This design was run with modified .lib files in place of the original ASAP7 PDK's. Gate delays, capacitances and power were changed (see the excerpt below), so these are not the results of the original ASAP7. The PDK's .lef, .gds and wire RC files are unchanged.

$ cat config.mk
export PLATFORM = asap7
export DESIGN_NAME = logic_op_pipe_flat
export DESIGN_NICKNAME = d
export VERILOG_FILES = /design/src/rtl/logic_op_pipe_if.sv /design/src/rtl/logic_op_pipe.sv /design/src/flat_wrapper.sv
export SDC_FILE = /design/constraint.sdc
export NUM_CORES = 1
export LEC_CHECK = 0
export ABC_AREA = 1
export BC_NLDM_LIB_FILES = /design/modified/asap7sc7p5t_AO_RVT_FF_nldm_211120.lib /design/modified/asap7sc7p5t_INVBUF_RVT_FF_nldm_220122.lib /design/modified/asap7sc7p5t_OA_RVT_FF_nldm_211120.lib /design/modified/asap7sc7p5t_SIMPLE_RVT_FF_nldm_211120.lib /design/modified/asap7sc7p5t_SEQ_RVT_FF_nldm_220123.lib
export BUFFER_PORTS_ARGS = -buffer_cell BUFx4_ASAP7_75t_R
export CELL_PAD_IN_SITES_DETAIL_PLACEMENT = 0
export CELL_PAD_IN_SITES_GLOBAL_PLACEMENT = 1
export CORE_ASPECT_RATIO = 0.5
export CORE_MARGIN = 1
export CORE_UTILIZATION = 41
export CORNER = BC
export DETAILED_ROUTE_END_ITERATION = 16
export HOLD_SLACK_MARGIN = 12.0
export PLACE_DENSITY_LB_ADDON = 0.08
export SETUP_SLACK_MARGIN = 2.0
export SLEW_MARGIN = 30
export SYNTH_ARGS = -nofsm -noshare
export SYNTH_HDL_FRONTEND = slang
export SYNTH_SLANG_ARGS = --single-unit
$ cat constraint.sdc
# times in ps, capacitances in fF
create_clock -name clk -period 160 [get_ports clk]
set_clock_uncertainty 5 [all_clocks]
set_input_delay 24 -clock clk [delete_from_list [all_inputs] [get_ports clk]]
set_output_delay 24 -clock clk [all_outputs]
set_load 1 [all_outputs]
$ cat src/rtl/logic_op_pipe_if.sv
`default_nettype none
// +------------------------------------------------------------------+
// | Interface : logic_op_pipe_if                                     |
// | Purpose   : input/output valid-ready streams of logic_op_pipe.   |
// |             out_pop exists only with LOGIC_OP_PIPE_POPCOUNT_EN.  |
// | Revision  : 1.0 - initial release                                |
// +------------------------------------------------------------------+
interface logic_op_pipe_if #(
  parameter int WIDTH = 8
);
  logic             in_valid;
  logic             in_ready;
  logic [WIDTH-1:0] in_a;
  logic [WIDTH-1:0] in_b;
  logic [1:0]       in_op;
  logic             in_last;
  logic             out_valid;
  logic             out_ready;
  logic [WIDTH-1:0] out_c;
  logic             out_last;
`ifdef LOGIC_OP_PIPE_POPCOUNT_EN
  localparam int POP_W = $clog2(WIDTH + 1);
  logic [POP_W-1:0] out_pop;

  modport master (
    output in_valid, in_a, in_b, in_op, in_last, out_ready,
    input  in_ready, out_valid, out_c, out_last, out_pop
  );
  modport slave (
    input  in_valid, in_a, in_b, in_op, in_last, out_ready,
    output in_ready, out_valid, out_c, out_last, out_pop
  );
`else
  modport master (
    output in_valid, in_a, in_b, in_op, in_last, out_ready,
    input  in_ready, out_valid, out_c, out_last
  );
  modport slave (
    input  in_valid, in_a, in_b, in_op, in_last, out_ready,
    output in_ready, out_valid, out_c, out_last
  );
`endif
endinterface
`default_nettype wire

$ cat src/rtl/logic_op_pipe.sv
`default_nettype none
// +------------------------------------------------------------------+
// | Module    : logic_op_pipe                                        |
// | Purpose   : registered bitwise AND/OR/XOR/accumulating-AND with  |
// |             valid/ready streams and a 2-entry output FIFO.       |
// |             Define LOGIC_OP_PIPE_POPCOUNT_EN to add out_pop.     |
// | Revision  : 1.0 - initial release                                |
// +------------------------------------------------------------------+
module logic_op_pipe #(
  parameter int WIDTH = 8
) (
  input  logic            clk,
  input  logic            rst,
  logic_op_pipe_if.slave  bus
);

  localparam logic [1:0] OP_AND = 2'd0;
  localparam logic [1:0] OP_OR  = 2'd1;
  localparam logic [1:0] OP_XOR = 2'd2;

`ifdef LOGIC_OP_PIPE_POPCOUNT_EN
  localparam int POP_W   = $clog2(WIDTH + 1);
  localparam int ENTRY_W = WIDTH + 1 + POP_W;

  function automatic logic [POP_W-1:0] popcnt(input logic [WIDTH-1:0] v);
    logic [POP_W-1:0] sum;
    sum = '0;
    for (int i = 0; i < WIDTH; i++) sum = sum + POP_W'(v[i]);
    return sum;
  endfunction
`else
  localparam int ENTRY_W = WIDTH + 1;
`endif

  typedef enum logic [0:0] {
    IDLE  = 1'b0,
    ACCUM = 1'b1
  } state_t;

  state_t             state;
  state_t             state_next;
  logic [WIDTH-1:0]   acc;
  logic [WIDTH-1:0]   acc_next;
  logic [1:0]         count;
  logic [ENTRY_W-1:0] mem [2];
  logic [ENTRY_W-1:0] entry;
  logic [WIDTH-1:0]   res;
  logic               is_acc;
  logic               accept;
  logic               push;
  logic               pop;

  // in_ready looks only at occupancy, so downstream ready never feeds back combinationally
  assign bus.in_ready  = (count < 2'd2) && !rst;
  assign bus.out_valid = (count != 2'd0);
  assign bus.out_c     = mem[0][WIDTH-1:0];
  assign bus.out_last  = mem[0][WIDTH];
`ifdef LOGIC_OP_PIPE_POPCOUNT_EN
  assign bus.out_pop   = mem[0][ENTRY_W-1 -: POP_W];
`endif

  assign is_acc = (bus.in_op == 2'd3);
  assign accept = bus.in_valid && bus.in_ready;
  assign pop    = (count != 2'd0) && bus.out_ready;
  // non-last ACC beats only fold into acc; everything else produces a result
  assign push   = accept && (!is_acc || bus.in_last);

  // Result of the selected operation and the FIFO entry built from it
  always_comb begin
    res = '0;
    case (bus.in_op)
      OP_AND:  res = bus.in_a & bus.in_b;
      OP_OR:   res = bus.in_a | bus.in_b;
      OP_XOR:  res = bus.in_a ^ bus.in_b;
      default: res = acc & bus.in_a & bus.in_b;
    endcase
`ifdef LOGIC_OP_PIPE_POPCOUNT_EN
    entry = {popcnt(res), is_acc | bus.in_last, res};
`else
    entry = {is_acc | bus.in_last, res};
`endif
  end

  // Accumulator / burst FSM next state; pass-through ops leave both untouched
  always_comb begin
    state_next = state;
    acc_next   = acc;
    if (accept && is_acc) begin
      if (bus.in_last) begin
        acc_next   = '1;
        state_next = IDLE;
      end else begin
        acc_next = acc & bus.in_a & bus.in_b;
        if (state == IDLE) state_next = ACCUM;
      end
    end
  end

  // Accumulator / FSM state registers
  always_ff @(posedge clk) begin
    if (rst) begin
      state <= IDLE;
      acc   <= '1;
    end else begin
      state <= state_next;
      acc   <= acc_next;
    end
  end

  // Shift-style 2-entry FIFO: slot 0 is always the head seen on the output
  always_ff @(posedge clk) begin
    if (rst) begin
      count  <= 2'd0;
      mem[0] <= '0;
      mem[1] <= '0;
    end else begin
      case ({push, pop})
        2'b10: begin
          mem[count[0]] <= entry;
          count         <= count + 2'd1;
        end
        2'b01: begin
          mem[0] <= mem[1];
          count  <= count - 2'd1;
        end
        // push with pop only happens at count 1: new entry replaces the head
        2'b11:   mem[0] <= entry;
        default: ;
      endcase
    end
  end

endmodule
`default_nettype wire

$ cat src/flat_wrapper.sv
// flat-port wrapper written by rule: the top's interface ports become plain ports
module logic_op_pipe_flat 
#(
  parameter int WIDTH = 8
)
  (clk, rst, bus_in_valid, bus_in_a, bus_in_b, bus_in_op, bus_in_last, bus_out_ready, bus_in_ready, bus_out_valid, bus_out_c, bus_out_last);
  logic_op_pipe_if #(.WIDTH(WIDTH)) bus_i ();
  input  logic clk;
  input  logic rst;
  input wire logic [$bits(bus_i.in_valid)-1:0] bus_in_valid;
  input wire logic [$bits(bus_i.in_a)-1:0] bus_in_a;
  input wire logic [$bits(bus_i.in_b)-1:0] bus_in_b;
  input wire logic [$bits(bus_i.in_op)-1:0] bus_in_op;
  input wire logic [$bits(bus_i.in_last)-1:0] bus_in_last;
  input wire logic [$bits(bus_i.out_ready)-1:0] bus_out_ready;
  output wire logic [$bits(bus_i.in_ready)-1:0] bus_in_ready;
  output wire logic [$bits(bus_i.out_valid)-1:0] bus_out_valid;
  output wire logic [$bits(bus_i.out_c)-1:0] bus_out_c;
  output wire logic [$bits(bus_i.out_last)-1:0] bus_out_last;
  assign bus_i.in_valid = bus_in_valid;
  assign bus_i.in_a = bus_in_a;
  assign bus_i.in_b = bus_in_b;
  assign bus_i.in_op = bus_in_op;
  assign bus_i.in_last = bus_in_last;
  assign bus_i.out_ready = bus_out_ready;
  assign bus_in_ready = bus_i.in_ready;
  assign bus_out_valid = bus_i.out_valid;
  assign bus_out_c = bus_i.out_c;
  assign bus_out_last = bus_i.out_last;
  logic_op_pipe #(.WIDTH(WIDTH)) u_core (.clk(clk), .rst(rst), .bus(bus_i));
endmodule
$ cat asap7_excerpts/config.mk
# Some lines of asap7/config.mk
# The design's config.mk overrides what is set with ?=.
export DONT_USE_CELLS          = *x1p*_ASAP7* *xp*_ASAP7*
export DONT_USE_CELLS          += SDF* ICG*
export IO_PLACER_H             ?= M4
export IO_PLACER_V             ?= M5
export MIN_ROUTING_LAYER       ?= M2
export MIN_CLK_ROUTING_LAYER   ?= M4
export MAX_ROUTING_LAYER       ?= M7
$ cat asap7_excerpts/tech.lef
# Some lines of asap7/lef/asap7_tech_1x_201209.lef
LAYER M2
  TYPE ROUTING ;
  DIRECTION HORIZONTAL ;
  WIDTH 0.018 ;
  PITCH 0.045 0.036 ;
END M2
LAYER M3
  TYPE ROUTING ;
  DIRECTION VERTICAL ;
  PITCH 0.036 ;
  WIDTH 0.018 ;
END M3
LAYER M4
  TYPE ROUTING ;
  DIRECTION HORIZONTAL ;
  PITCH 0.048 ;
  WIDTH 0.024 ;
END M4
LAYER M5
  TYPE ROUTING ;
  DIRECTION VERTICAL ;
  PITCH 0.048 ;
  WIDTH 0.024 ;
END M5
LAYER M6
  TYPE ROUTING ;
  DIRECTION HORIZONTAL ;
  PITCH 0.064 ;
  WIDTH 0.032 ;
END M6
LAYER M7
  TYPE ROUTING ;
  DIRECTION VERTICAL ;
  PITCH 0.064 ;
  WIDTH 0.032 ;
  TYPE ROUTING ;
  DIRECTION VERTICAL ;
END M7
# Some lines of asap7/lef/asap7sc7p5t_28_R_1x_220121a.lef
SITE asap7sc7p5t
  CLASS CORE ;
  SIZE 0.054 BY 0.270 ;
END asap7sc7p5t
$ cat asap7_excerpts/setRC.tcl
# Some lines of asap7/setRC.tcl
# kohm/um and fF/um, for estimates until the routed wires are extracted.
set_layer_rc -layer M2 -resistance 4.62311E-02 -capacitance 1.84542E-01
set_layer_rc -layer M3 -resistance 3.63251E-02 -capacitance 1.53955E-01
set_layer_rc -layer M4 -resistance 2.03083E-02 -capacitance 1.89434E-01
set_layer_rc -layer M5 -resistance 1.93005E-02 -capacitance 1.71593E-01
set_layer_rc -layer M6 -resistance 1.18619E-02 -capacitance 1.76146E-01
set_layer_rc -layer M7 -resistance 1.25311E-02 -capacitance 1.47030E-01
set_wire_rc -signal -resistance 3.23151E-02 -capacitance 1.73323E-01
set_wire_rc -clock -resistance 5.13971E-02 -capacitance 1.44549E-01
$ cat asap7_excerpts/modified/cells.lib
/* modified .lib: these are not the original PDK's values */
/* An excerpt, not the whole library; the values are the modified ones that the flow read. It holds,
   for a selection of cell families, the type with the most total area after synthesis of run 1.
   Some cells of the worst setup path after layout of run 1 are included. Delay tables are given for
   some arcs of that path, cut to the rows and columns near its slews and loads. Further tables are
   examples, with their first few index points only. All files have the units and conditions of the
   first. Everything else is left out. */
/* /design/modified/asap7sc7p5t_AO_RVT_FF_nldm_211120.lib (modified) */
library (asap7sc7p5t_AO_RVT_FF_nldm_211120) {
  delay_model : table_lookup;
  capacitive_load_unit (1,ff);
  leakage_power_unit : "1pW";
  time_unit : "1ps";
  voltage_unit : "1V";
  nom_voltage : 0.77;
  lu_table_template (delay_template_7x7_x1) {
    variable_1 : input_net_transition;
    variable_2 : total_output_net_capacitance;
  }
  cell (AOI21x1_ASAP7_75t_R) {
    area : 0.11664;
    leakage_power () {
      value : 150.274;
    }
    pin (Y) {
      direction : output;
      function : "(!A1 * !B) + (!A2 * !B)";
      max_capacitance : 23.04;
      timing () {
        related_pin : "A1";
        timing_sense : negative_unate;
        timing_type : combinational;
        cell_rise (delay_template_7x7_x1) {
          index_1 ("5, 10");
          index_2 ("0.36, 0.72");
          values ( \
            "6.26655, 7.35459", \
            "7.25377, 8.46334" \
          );
        }
      }
    }
    pin (A1) {
      direction : input;
      capacitance : 0.867853;
    }
    pin (A2) {
      direction : input;
      capacitance : 0.762839;
    }
    pin (B) {
      direction : input;
      capacitance : 0.869134;
    }
  }
}
/* /design/modified/asap7sc7p5t_INVBUF_RVT_FF_nldm_220122.lib (modified) */
library (asap7sc7p5t_INVBUF_RVT_FF_nldm_211120) {
  lu_table_template (delay_template_7x7_x1) {
    variable_1 : input_net_transition;
    variable_2 : total_output_net_capacitance;
  }
  cell (BUFx3_ASAP7_75t_R) {
    area : 0.08748;
    leakage_power () {
      value : 210.049;
    }
    pin (Y) {
      direction : output;
      function : "A";
      max_capacitance : 92.16;
      timing () {
        related_pin : "A";
        timing_sense : positive_unate;
        timing_type : combinational;
        cell_fall (delay_template_7x7_x1) {
          index_1 ("20, 40");
          index_2 ("1.44, 2.88");
          values ( \
            "17.211, 18.8509", \
            "21.886, 23.6574" \
          );
        }
      }
    }
    pin (A) {
      direction : input;
      capacitance : 0.721254;
    }
  }
  cell (BUFx6f_ASAP7_75t_R) {
    area : 0.1458;
    pin (Y) {
      direction : output;
      function : "A";
      max_capacitance : 184.32;
      timing () {
        related_pin : "A";
        timing_sense : positive_unate;
        timing_type : combinational;
        cell_fall (delay_template_7x7_x1) {
          index_1 ("5, 10");
          index_2 ("2.88, 5.76, 11.52");
          values ( \
            "11.8953, 13.5589, 16.3544", \
            "13.6324, 15.2838, 18.0999" \
          );
        }
      }
    }
    pin (A) {
      direction : input;
      capacitance : 1.38649;
    }
  }
  cell (INVx1_ASAP7_75t_R) {
    area : 0.04374;
    leakage_power () {
      value : 40.7702;
    }
    pin (Y) {
      direction : output;
      function : "!A";
      max_capacitance : 46.08;
      timing () {
        related_pin : "A";
        timing_sense : negative_unate;
        timing_type : combinational;
        cell_rise (delay_template_7x7_x1) {
          index_1 ("5, 10");
          index_2 ("0.72, 1.44");
          values ( \
            "3.08884, 4.26332", \
            "3.96784, 5.26345" \
          );
        }
      }
    }
    pin (A) {
      direction : input;
      capacitance : 0.642693;
    }
  }
}
/* /design/modified/asap7sc7p5t_OA_RVT_FF_nldm_211120.lib (modified) */
library (asap7sc7p5t_OA_RVT_FF_nldm_211120) {
  lu_table_template (delay_template_7x7_x1) {
    variable_1 : input_net_transition;
    variable_2 : total_output_net_capacitance;
  }
  power_lut_template (power_template_7x7_x1) {
    variable_1 : input_transition_time;
    variable_2 : total_output_net_capacitance;
  }
  cell (OAI21x1_ASAP7_75t_R) {
    area : 0.11664;
    leakage_power () {
      value : 176.739;
    }
    pin (Y) {
      direction : output;
      function : "(!A1 * !A2) + (!B)";
      max_capacitance : 46.08;
      timing () {
        related_pin : "A1";
        timing_sense : negative_unate;
        timing_type : combinational;
        cell_rise (delay_template_7x7_x1) {
          index_1 ("5, 10");
          index_2 ("0.72, 1.44, 2.88");
          values ( \
            "5.87056, 7.34583, 10.2002", \
            "7.02973, 8.48186, 11.3449" \
          );
        }
      }
      internal_power () {
        related_pin : "B";
        when : "(!A1 * A2)";
        rise_power (power_template_7x7_x1) {
          index_1 ("5, 10, 20");
          index_2 ("0.72, 1.44, 2.88");
          values ( \
            "0.461781, 0.47071, 0.483129", \
            "0.451083, 0.456471, 0.467856", \
            "0.451211, 0.4553, 0.45956" \
          );
        }
      }
    }
    pin (A1) {
      direction : input;
      capacitance : 1.14007;
    }
    pin (A2) {
      direction : input;
      capacitance : 0.992606;
    }
    pin (B) {
      direction : input;
      capacitance : 1.26858;
    }
  }
}
/* /design/modified/asap7sc7p5t_SIMPLE_RVT_FF_nldm_211120.lib (modified) */
library (asap7sc7p5t_SIMPLE_RVT_FF_nldm_250407) {
  lu_table_template (delay_template_7x7) {
    variable_1 : input_net_transition;
    variable_2 : total_output_net_capacitance;
  }
  power_lut_template (power_template_7x7) {
    variable_1 : input_transition_time;
    variable_2 : total_output_net_capacitance;
  }
  cell (AND2x2_ASAP7_75t_R) {
    area : 0.08748;
    pin (Y) {
      direction : output;
      function : "(A * B)";
      max_capacitance : 92.16;
      timing () {
        related_pin : "B";
        timing_sense : positive_unate;
        timing_type : combinational;
        cell_fall (delay_template_7x7) {
          index_1 ("5, 10, 20");
          index_2 ("1.44, 2.88");
          values ( \
            "8.49693, 9.86529", \
            "9.49861, 10.8671", \
            "11.4495, 12.8086" \
          );
        }
      }
    }
    pin (A) {
      direction : input;
      capacitance : 0.610769;
    }
    pin (B) {
      direction : input;
      capacitance : 0.623172;
    }
  }
  cell (AND3x1_ASAP7_75t_R) {
    area : 0.08748;
    cell_leakage_power : 73.5098;
    leakage_power () {
      value : 73.5098;
    }
    pin (Y) {
      direction : output;
      function : "(A * B * C)";
      max_capacitance : 46.08;
    }
    pin (A) {
      direction : input;
      capacitance : 0.705588;
    }
    pin (B) {
      direction : input;
      capacitance : 0.661443;
    }
    pin (C) {
      direction : input;
      capacitance : 0.69705;
    }
  }
  cell (NAND3x1_ASAP7_75t_R) {
    area : 0.16038;
    cell_leakage_power : 162.653;
    leakage_power () {
      value : 162.653;
    }
    pin (Y) {
      direction : output;
      function : "(!A) + (!B) + (!C)";
      max_capacitance : 46.08;
      timing () {
        related_pin : "A";
        timing_sense : negative_unate;
        timing_type : combinational;
        cell_rise (delay_template_7x7) {
          index_1 ("5, 10");
          index_2 ("0.72, 1.44, 2.88");
          values ( \
            "5.4898, 7.15079, 10.2921", \
            "6.72132, 8.34241, 11.4862" \
          );
        }
      }
      internal_power () {
        related_pin : "C";
        rise_power (power_template_7x7) {
          index_1 ("5, 10");
          index_2 ("0.72, 1.44");
          values ( \
            "1.19115, 1.19344", \
            "1.17223, 1.17436" \
          );
        }
      }
    }
    pin (A) {
      direction : input;
      capacitance : 1.07972;
    }
    pin (B) {
      direction : input;
      capacitance : 1.05029;
    }
    pin (C) {
      direction : input;
      capacitance : 1.01339;
    }
  }
  cell (NOR2x1_ASAP7_75t_R) {
    area : 0.08748;
    cell_leakage_power : 51.8364;
    leakage_power () {
      value : 51.8364;
    }
    pin (Y) {
      direction : output;
      function : "(!A * !B)";
      max_capacitance : 46.08;
      timing () {
        related_pin : "A";
        timing_sense : negative_unate;
        timing_type : combinational;
        cell_rise (delay_template_7x7) {
          index_1 ("5, 10, 20");
          index_2 ("0.72, 1.44, 2.88");
          values ( \
            "7.34494, 9.38989, 13.3896", \
            "8.66425, 10.7745, 14.7941", \
            "10.3639, 12.8799, 17.3464" \
          );
        }
      }
    }
    pin (A) {
      direction : input;
      capacitance : 0.762608;
    }
    pin (B) {
      direction : input;
      capacitance : 0.772933;
    }
  }
}
/* /design/modified/asap7sc7p5t_SEQ_RVT_FF_nldm_220123.lib (modified) */
library (asap7sc7p5t_SEQ_RVT_FF_nldm_220123) {
  lu_table_template (delay_template_7x7) {
    variable_1 : input_net_transition;
    variable_2 : total_output_net_capacitance;
  }
  power_lut_template (passive_power_template_7x1) {
    variable_1 : input_transition_time;
  }
  cell (DFFHQNx1_ASAP7_75t_R) {
    area : 0.2916;
    leakage_power () {
      value : 174.81;
    }
    pin (QN) {
      direction : output;
      function : "IQN";
      max_capacitance : 46.08;
    }
    pin (CLK) {
      direction : input;
      capacitance : 0.417608;
      internal_power () {
        when : "(!D * !QN)";
        fall_power (passive_power_template_7x1) {
          index_1 ("5, 10");
          values ( \
            "0.802932, 0.796451" \
          );
        }
      }
    }
    pin (D) {
      direction : input;
      capacitance : 0.49708;
    }
    ff (IQN,IQNN) {
      clocked_on : "CLK";
      next_state : "!D";
    }
  }
  cell (DFFHQNx2_ASAP7_75t_R) {
    area : 0.30618;
    pin (QN) {
      direction : output;
      function : "IQN";
      max_capacitance : 92.16;
      timing () {
        related_pin : "CLK";
        timing_sense : non_unate;
        timing_type : rising_edge;
        cell_fall (delay_template_7x7) {
          index_1 ("10, 20, 40, 80");
          index_2 ("2.88, 5.76");
          values ( \
            "52.3679, 59.8704", \
            "55.5114, 63.0131", \
            "60.0561, 67.5532", \
            "66.0078, 73.5157" \
          );
        }
      }
    }
    pin (CLK) {
      direction : input;
      capacitance : 0.417567;
    }
    pin (D) {
      direction : input;
      capacitance : 0.497242;
    }
    ff (IQN,IQNN) {
      clocked_on : "CLK";
      next_state : "!D";
    }
  }
}
Results with the modified .lib:
# Cells and area after synthesis of run 1, for the excerpt's cell types
[synth_cell_usage] lib_cell="DFFHQNx1" n=28 total_area_um2=8.165
[synth_cell_usage] lib_cell="NAND3x1" n=35 total_area_um2=5.613
[synth_cell_usage] lib_cell="OAI21x1" n=37 total_area_um2=4.316
[synth_cell_usage] lib_cell="NOR2x1" n=24 total_area_um2=2.100
[synth_cell_usage] lib_cell="INVx1" n=24 total_area_um2=1.050
[synth_cell_usage] lib_cell="AOI21x1" n=8 total_area_um2=0.933
[synth_cell_usage] lib_cell="AND3x1" n=5 total_area_um2=0.437
[synth_cell_usage] lib_cell="BUFx3" n=4 total_area_um2=0.350
[synth_cell_usage] lib_cell="AND2x2" n=2 total_area_um2=0.175
[synth_cell_usage] lib_cell="BUFx6f" n=1 total_area_um2=0.146
[synth_cell_usage] lib_cell="types not in the excerpt (11)" n=77 total_area_um2=7.567
[synth_cell_usage] lib_cell="total" n=245 total_area_um2=30.851

# Cell delays on the worst setup path of the routed design of run 1
# Loads are pin plus wire capacitance. Wire resistance can move a delay away from a plain table lookup.
[layout_path_start] path_kind="register to output" launch_clock_arrival_ps=41.6
[layout_arcs] lib_cell="DFFHQNx2" pins="CLK -> QN" edge_in_out="rise -> fall" wire_delay_in_ps=0.0 input_slew_ps=21.3 fanout=3 load_fF=3.44 cell_delay_ps=57.2
[layout_arcs] lib_cell="BUFx3" pins="A -> Y" edge_in_out="fall -> fall" wire_delay_in_ps=0.2 input_slew_ps=26.1 fanout=2 load_fF=1.80 cell_delay_ps=19.0
[layout_arcs] lib_cell="AND2x2" pins="B -> Y" edge_in_out="fall -> fall" wire_delay_in_ps=0.4 input_slew_ps=7.4 fanout=1 load_fF=1.50 cell_delay_ps=9.0
[layout_arcs] lib_cell="BUFx6f" pins="A -> Y" edge_in_out="fall -> fall" wire_delay_in_ps=0.1 input_slew_ps=5.2 fanout=1 load_fF=1.12 cell_delay_ps=10.9
[layout_path_end] arrival_time_ps=138.4 required_ps=131.0 slack_ps=-7.4

Results with the modified .lib:
==> metrics.md, run 1 <==
| Metric | Value |
|---|---|
| CTS tree | `built` |
| First-pass GRT wire length | `between 900 and 1000 um` |
| Vias in the first global route | `between 2,000 and 2,500` |
| Arrival time worst endpoint | `around 140 ps` |
| Yosys top cell by area | `DFFHQNx1` |
| Pins Over Slew Limit | `0` |
| Area of the multi-input gates | `around 21 um^2` |
| Syn_nets | `~270` |
| Total number of vias | `roughly 2,200` |
| Total global routing track utilization | `under 10%` |
| Remaining DRCs | `0` |
| Worst skew pair latency | `approximately 42 ps` |
| # diodes | `0` |
| Setup TNS | `-7.41 ps` |
| Post-synthesis register bit count | `28` |
| Final Critical Period | `between 150 and 200 ps` |
| Routed wire length per instance | `around 1.7 um` |
| VDD IR max | `5780 uV` |
| Dpl ws | `between 5 and 6 ps` |
| FF/Latch Area | `8.18 um^2` |
| Clock Tree Buf Depth | `2` |
| M3 WL | `approximately 240 um` |
| Fin crit share | `105%` |
| Share of layout cells above drive strength 1 | `a little over a quarter` |
| Clock sink count | `28` |
| Nets | `between 300 and 400` |
| # setup viols final | `1` |
| Unrepaired setup endpoints after global routing | `true` |
| FFs w/ async S/R, synth | `0%` |
| Area growth syn-to-layout | `22.7%` |
| Slowest CP cell | `DFFHQNx2` |
| Die width | `14.3 um` |
| Synth cell count leaders | `NAND2x1, OAI21x1, NAND3x1` |
| Critical-path cell list | `BUFx3, AND2x2, BUFx6f` |
| Num CTS Buffers | `3` |
| Post-Syn Area per Cell | `roughly 0.13 um^2` |
| CP Data Required Time | `around 130 ps` |
| Max incr delay on CP | `approximately 57 ps` |
| Initial Util | `between 40% and 50%` |
| Hold Vio Cnt, Final | `0` |
| Dpl hpwl | `between 400 and 500 um` |
| WL M4 | `about 40 um` |
| P per Cell Area | `~17,000 nW/um^2` |
| Die height | `slightly above 8 um` |
| Placed insts | `~320` |
| Outcome | `finished, violations left` |
| Violated checks | `setup timing` |
| Clock transition at path regs | `21 ps` |
| Fill count | `roughly 420` |
| CP Launch Type | `flop` |
| Routed WL | `around 590 um` |
| Top post-synthesis cells by area | `DFFHQNx1, NAND3x1, NAND2x1` |
| Die ar. | `approximately 120 um^2` |
| Slew HR | `between 70% and 80%` |
| Core area | `72.5 um^2` |
| Ys flop type | `DFFHQNx1` |
| Crit path max-delay family | `flip-flops` |
| Row cnt | `22` |
| Worst Setup End Kind | `output pin` |
| Mapped Area | `~31 um^2` |
| Hold WC Path Type | `input pin to flop` |
| Post-synthesis sequential area ratio | `26.5%` |
| Tightest Pin Transition | `67.5 ps` |
| Post-route ant nets | `0` |
| Via density | `~6.3` |
| Yosys cell types | `21` |
| Crit path buf inv count | `2` |
| Final Core Density | `52.2%` |
| Drt first-iter violations | `28` |
| Ys Warns | `1` |
| Largest net degree at the start of global routing | `20` |
| Yosys top cell area share | `about a quarter` |
| Layout Cells excl Fill | `347` |
| Most common cell in the netlist | `NAND2x1` |
| CTS Root Cell | `BUFx4` |
| # IOs | `34` |
| Kind of critical path | `flop to output pin` |
| M2 wire length | `between 200 and 300 um` |
| R2r setup slk | `3 ps` |
| 1st-pass router iterations | `2` |
| Final WS setup | `-7.41 ps` |
| PortBufs | `33` |
| Max_cap viols | `0` |
| P_leak | `between 30 and 40 nW` |
| Synthesized instance count | `around 250` |
| Max Freq | `about 6000 MHz` |
| Total global routing overflow | `0` |
| RD Place Congestion | `just over 0.5` |
| Worst-path fanout max | `3` |
| H-tree level count | `1` |
## kinds of logic (layout without fill, tap and decap cells)
group,after synthesis,count (layout),share of synthesized area (%)
simple gates,125,127,45.8
flops,28,28,26.5
buf+inv,37,93,7.61
compound gates,55,55,20.1
## layout by cell type, fill, tap and decap left out
cell type and count:
AND2x2 1, BUFx4 34, NAND2x1 51, AO21x1 9
BUFx12f 1, NOR2x1 24, AND3x1 4, BUFx6f 3
AND2x4 2, NAND3x1 37, OAI21x1 37, AOI21x1 8
DFFHQNx2 1, BUFx3 6, NAND2x2 5, AND3x2 1
INVx1 24, NAND3x2 2, INVx2 2, BUFx2 21
INVx3 1, DFFHQNx1 27, INVx4 1, AOI211x1 1
## flip-flops by register name, summed over array words and instances, names as in the netlist
name,flops
u_core.count,2
u_core.acc,8
u_core.mem,18
## timing repair
action                                  4_1_cts  5_1_grt
endpoints found under the setup margin        2       23
hold buffers                                 21        0
gates cloned                                  0        2
pin swaps                                     1        3
resized for setup                             6        3
endpoints found under the hold margin        28        0
setup buffers                                 1        0
## where the power goes
group          leakage (nW)  internal (mW)  switching, mW
clock network         0.429         0.0288         0.0742
registers              5.00          0.323        0.00915
logic                  30.4         0.0858          0.133
total                  35.8          0.438          0.217
## area by class of cell
type | instances | area share, %
Inverter | 27 | 3.31
Clock buffer | 3 | 0.809
Timing Repair Buffer | 62 | 15.6
Sequential cell | 28 | 21.6
Tap cell | 44 | 3.39
Clock inverter | 1 | 0.193
Multi-Input combinational cell | 182 | 55.1
## metal layers
layer	part of all wire [%]	vias up	global-route usage, %
M1	-	913	-
M2	50	1171	16.6
M3	41	77	10.3
M4	6.9	19	2.08
M5	2.5	0	1.28
M6	0	0	0
M7	0	-	0
## stage by stage
stage / hold slack [ps] / area [um^2] / power (mW)
after floorplan: 15.0 / 30.9 / 0.499
after global placement: 31.6 / 35.2 / 0.546
after detailed placement: 32.0 / 35.2 / 0.548
after CTS: 12.2 / 37.3 / 0.654
after global routing: 12.8 / 37.9 / 0.678
final: 13.2 / 37.9 / 0.655
## worst paths after layout
path	from	endpoint	depth (start not counted)
max	u_core.count[1]	bus_in_ready	3
min reg2reg	u_core.mem[1][8]	u_core.mem[1][8]	1
max reg2reg	u_core.count[1]	u_core.mem[0][8]	8
min	bus_in_op[0]	u_core.mem[1][8]	6
## tightest hold or removal path: stages
cell,delay [ps]
BUFx4,17
AO21x1,16
OAI21x1,4
NAND2x1,5
NAND2x1,6
OAI21x1,4
No activity file was read; power rests on OpenSTA's default activity.
==> inputs of run 2 (changes only) <==
--- a/config.mk
+++ b/config.mk
@@ -8,11 +8,9 @@
 export ABC_AREA = 1
 export BC_NLDM_LIB_FILES = /design/modified/asap7sc7p5t_AO_RVT_FF_nldm_211120.lib /design/modified/asap7sc7p5t_INVBUF_RVT_FF_nldm_220122.lib /design/modified/asap7sc7p5t_OA_RVT_FF_nldm_211120.lib /design/modified/asap7sc7p5t_SIMPLE_RVT_FF_nldm_211120.lib /design/modified/asap7sc7p5t_SEQ_RVT_FF_nldm_220123.lib
 export BUFFER_PORTS_ARGS = -buffer_cell BUFx4_ASAP7_75t_R
-export CELL_PAD_IN_SITES_DETAIL_PLACEMENT = 0
-export CELL_PAD_IN_SITES_GLOBAL_PLACEMENT = 1
 export CORE_ASPECT_RATIO = 0.5
 export CORE_MARGIN = 1
-export CORE_UTILIZATION = 41
+export CORE_UTILIZATION = 62
 export CORNER = BC
 export DETAILED_ROUTE_END_ITERATION = 16
 export HOLD_SLACK_MARGIN = 12.0
==> constraint.sdc (replaced) <==
# times in ps, capacitances in fF
create_clock -name clk -period 220 [get_ports clk]
set_clock_uncertainty 5 [all_clocks]
set_input_delay 33 -clock clk [delete_from_list [all_inputs] [get_ports clk]]
set_output_delay 33 -clock clk [all_outputs]
set_load 1 [all_outputs]
Results with the modified .lib:
==> run 2 against run 1 <==
First-iteration DRC count is 39% higher. Highest routed layer unchanged. The run now ends clean. Flip-flop and latch count is the same. Sequential power down 27%.
==> metrics.md, run 2 (synthesized netlist as in run 1, its figures left out) <==
| Metric | Value |
|---|---|
| Outcome | `finished, final reports clean` |
| Kind of critical path | `flop to output pin` |
| Max_cap viols | `0 (unchanged)` |
| Routed WL | `499 um (-16%)` |
| VDD IR max | `4670 uV (-19%)` |
| # diodes | `0 (unchanged)` |
| GR Layer Usage M2 | `19.7% (+3.1 points)` |
| Slew HR | `79.8% (+0.90 points)` |
| CTS Root Cell | `BUFx2` |
| Num CTS Buffers | `3 (unchanged)` |
| Remaining DRCs | `0 (unchanged)` |
| Worst setup path startpoint | `u_core.count[1]` |
| Power, Total | `0.450 mW (-31%)` |
| CP Data Required Time | `182 ps (+51 ps)` |
| Clock transition at path regs | `31 ps (+10 ps)` |
| Clock Tree Buf Depth | `2 (unchanged)` |
| Dpl ws | `42.6 ps (+37.2 ps)` |
| Pins Over Slew Limit | `0 (unchanged)` |
| Die width | `12.0 um (-16%)` |
| Area growth syn-to-layout | `12.5%` |
| Launching point of the worst reg2reg path | `u_core.count[1]` |
| P per Cell Area | `13,000 nW/um^2 (-25%)` |
| Drt first-iter violations | `39 (+39%)` |
| WL M4 | `41 um (unchanged)` |
| Initial Util | `63.9% (+21 points)` |
| Gr busiest metal | `M2` |
| Total number of vias | `2,045 (-6.2%)` |
| Dpl hpwl | `407 um (-7.9%)` |
| Hold WC Path Type | `input pin to flop` |
| Row cnt | `18 (-18%)` |
| Arrival time worst endpoint | `138 ps (about the same)` |
| Max FFs per register | `18 (unchanged)` |
| Tightest Pin Transition | `64.6 ps (-2.89 ps)` |
| Top flop regs | `u_core.mem x18, u_core.acc x8, u_core.count x2` |
| Core area | `48.3 um^2 (-33%)` |
| M2 wire length | `236 um (-20%)` |
| Largest reg by FF count | `u_core.mem` |
| First-pass GRT wire length | `866 um (-8.9%)` |
| Routed wire length per instance | `1.60 um (-6.0%)` |
| Hold path start | `bus_out_ready` |
| CTS tree | `built` |
| Worst skew pair latency | `38 ps (-3 ps)` |
| Via density | `6.58 (+4.7%)` |
| Final WS setup | `43.6 ps (+51.0 ps)` |
| # IOs | `34 (unchanged)` |
| PortBufs | `33 (unchanged)` |
| P_leak | `31.9 nW (-11%)` |
| Worst Setup End Kind | `output pin` |
| H-tree level count | `1 (unchanged)` |
| Worst-path fanout max | `5 (+2)` |
| Hold Vio Cnt, Final | `0 (unchanged)` |
| Setup TNS | `0 ps (+7.41 ps)` |
| Final hold slack | `17.0 ps (+3.86 ps)` |
| M4 usage | `2.65% (+0.57 points)` |
| # setup viols final | `0 (-1)` |
| Most common cell after layout, fill and taps aside | `NAND2x1` |
| CP Launch Type | `flop` |
| 1st-pass router iterations | `2 (unchanged)` |
| Max Freq | `5670 MHz` |
| Post-route ant nets | `0 (unchanged)` |
| Clock sink count | `28 (unchanged)` |
| Final Cell Area | `34.7 um^2 (-8.4%)` |
| Largest net degree at the start of global routing | `20 (unchanged)` |
| Most frequent cells in the layout | `NAND2x1, OAI21x1, NAND3x1, BUFx4, DFFHQNx1` |
| Final Critical Period | `176 ps` |
| Post-CTS Resized | `0 (-6)` |
| M3 WL | `207 um (-14%)` |
| Share of layout cells above drive strength 1 | `18.5% (-8.2 points)` |
| Fin crit share | `80.2%` |
| Total global routing overflow | `0 (unchanged)` |
| Vias in the first global route | `1,957 (-4.5%)` |
| Die height | `6.99 um (-14%)` |
| Placed Instance Area | `34.3 um^2 (-2.5%)` |
| Global Route M3 Usage | `13.8% (+3.4 points)` |
| RD Place Congestion | `0.520 (about the same)` |
| Nets | `299 (-8.6%)` |
| Die ar. | `83.7 um^2 (-28%)` |
| Total global routing track utilization | `7.82% (+1.6 points)` |
| Unrepaired setup endpoints after global routing | `false` |
[run 2: cell types whose count changed in the layout (fill, tap and decap cells not counted), sizes merged]
| cell | change |
|---|---|
| BUF | -26 |
| NAND3 | -2 |
[run 2: per-layer routing]
layer | up-vias | part of all wire [%]
M3 | 91 | 41
M5 | 0 | 2.6
M6 | 0 | 0
M1 | 853 | -
M4 | 22 | 8.2
M2 | 1079 | 47
M7 | - | 0
[run 2: worst max-delay path, stage by stage (launching register included)]
cell and delay, ps:
DFFHQNx1 63, NAND2x2 16, BUFx4 21
[run 2: final cells by class]
cell class	instances	area, um^2
Clock buffer	3	0.219
Inverter	27	1.25
Timing Repair Buffer	36	3.60
Sequential cell	28	8.16
Fill cell	262	13.6
Tap cell	36	1.05
Multi-Input combinational cell	180	20.3
Clock inverter	1	0.0729
[run 2: what timing repair did]
item,CTS,global route
hold endpoints to repair,6,0
hold buffers,2,0
setup buffers,0,0
endpoints found under the setup margin,0,0
[run 2: power by group]
part           switching [mW]  internal [mW]
sequential            0.00717          0.235
combinational          0.0886         0.0535
clock                  0.0523         0.0129
[run 2: path summary, 6_finish.rpt]
kind	endpoint	slack, ps	depth (start not counted)
worst min-delay path	u_core.count[0]	17	5
worst max-delay path	bus_out_valid	44	2
worst max register to register	u_core.mem[1][5]	54	6
worst min register to register	u_core.mem[0][8]	33	1
[run 2: metrics by stage]
step / cells / util [%]
finish: 311 / 71.9
global route: 311 / 71.9
CTS: 311 / 71.9
detailed placement: 305 / 71.0
global placement: 305 / 71.0
floorplan: 245 / -
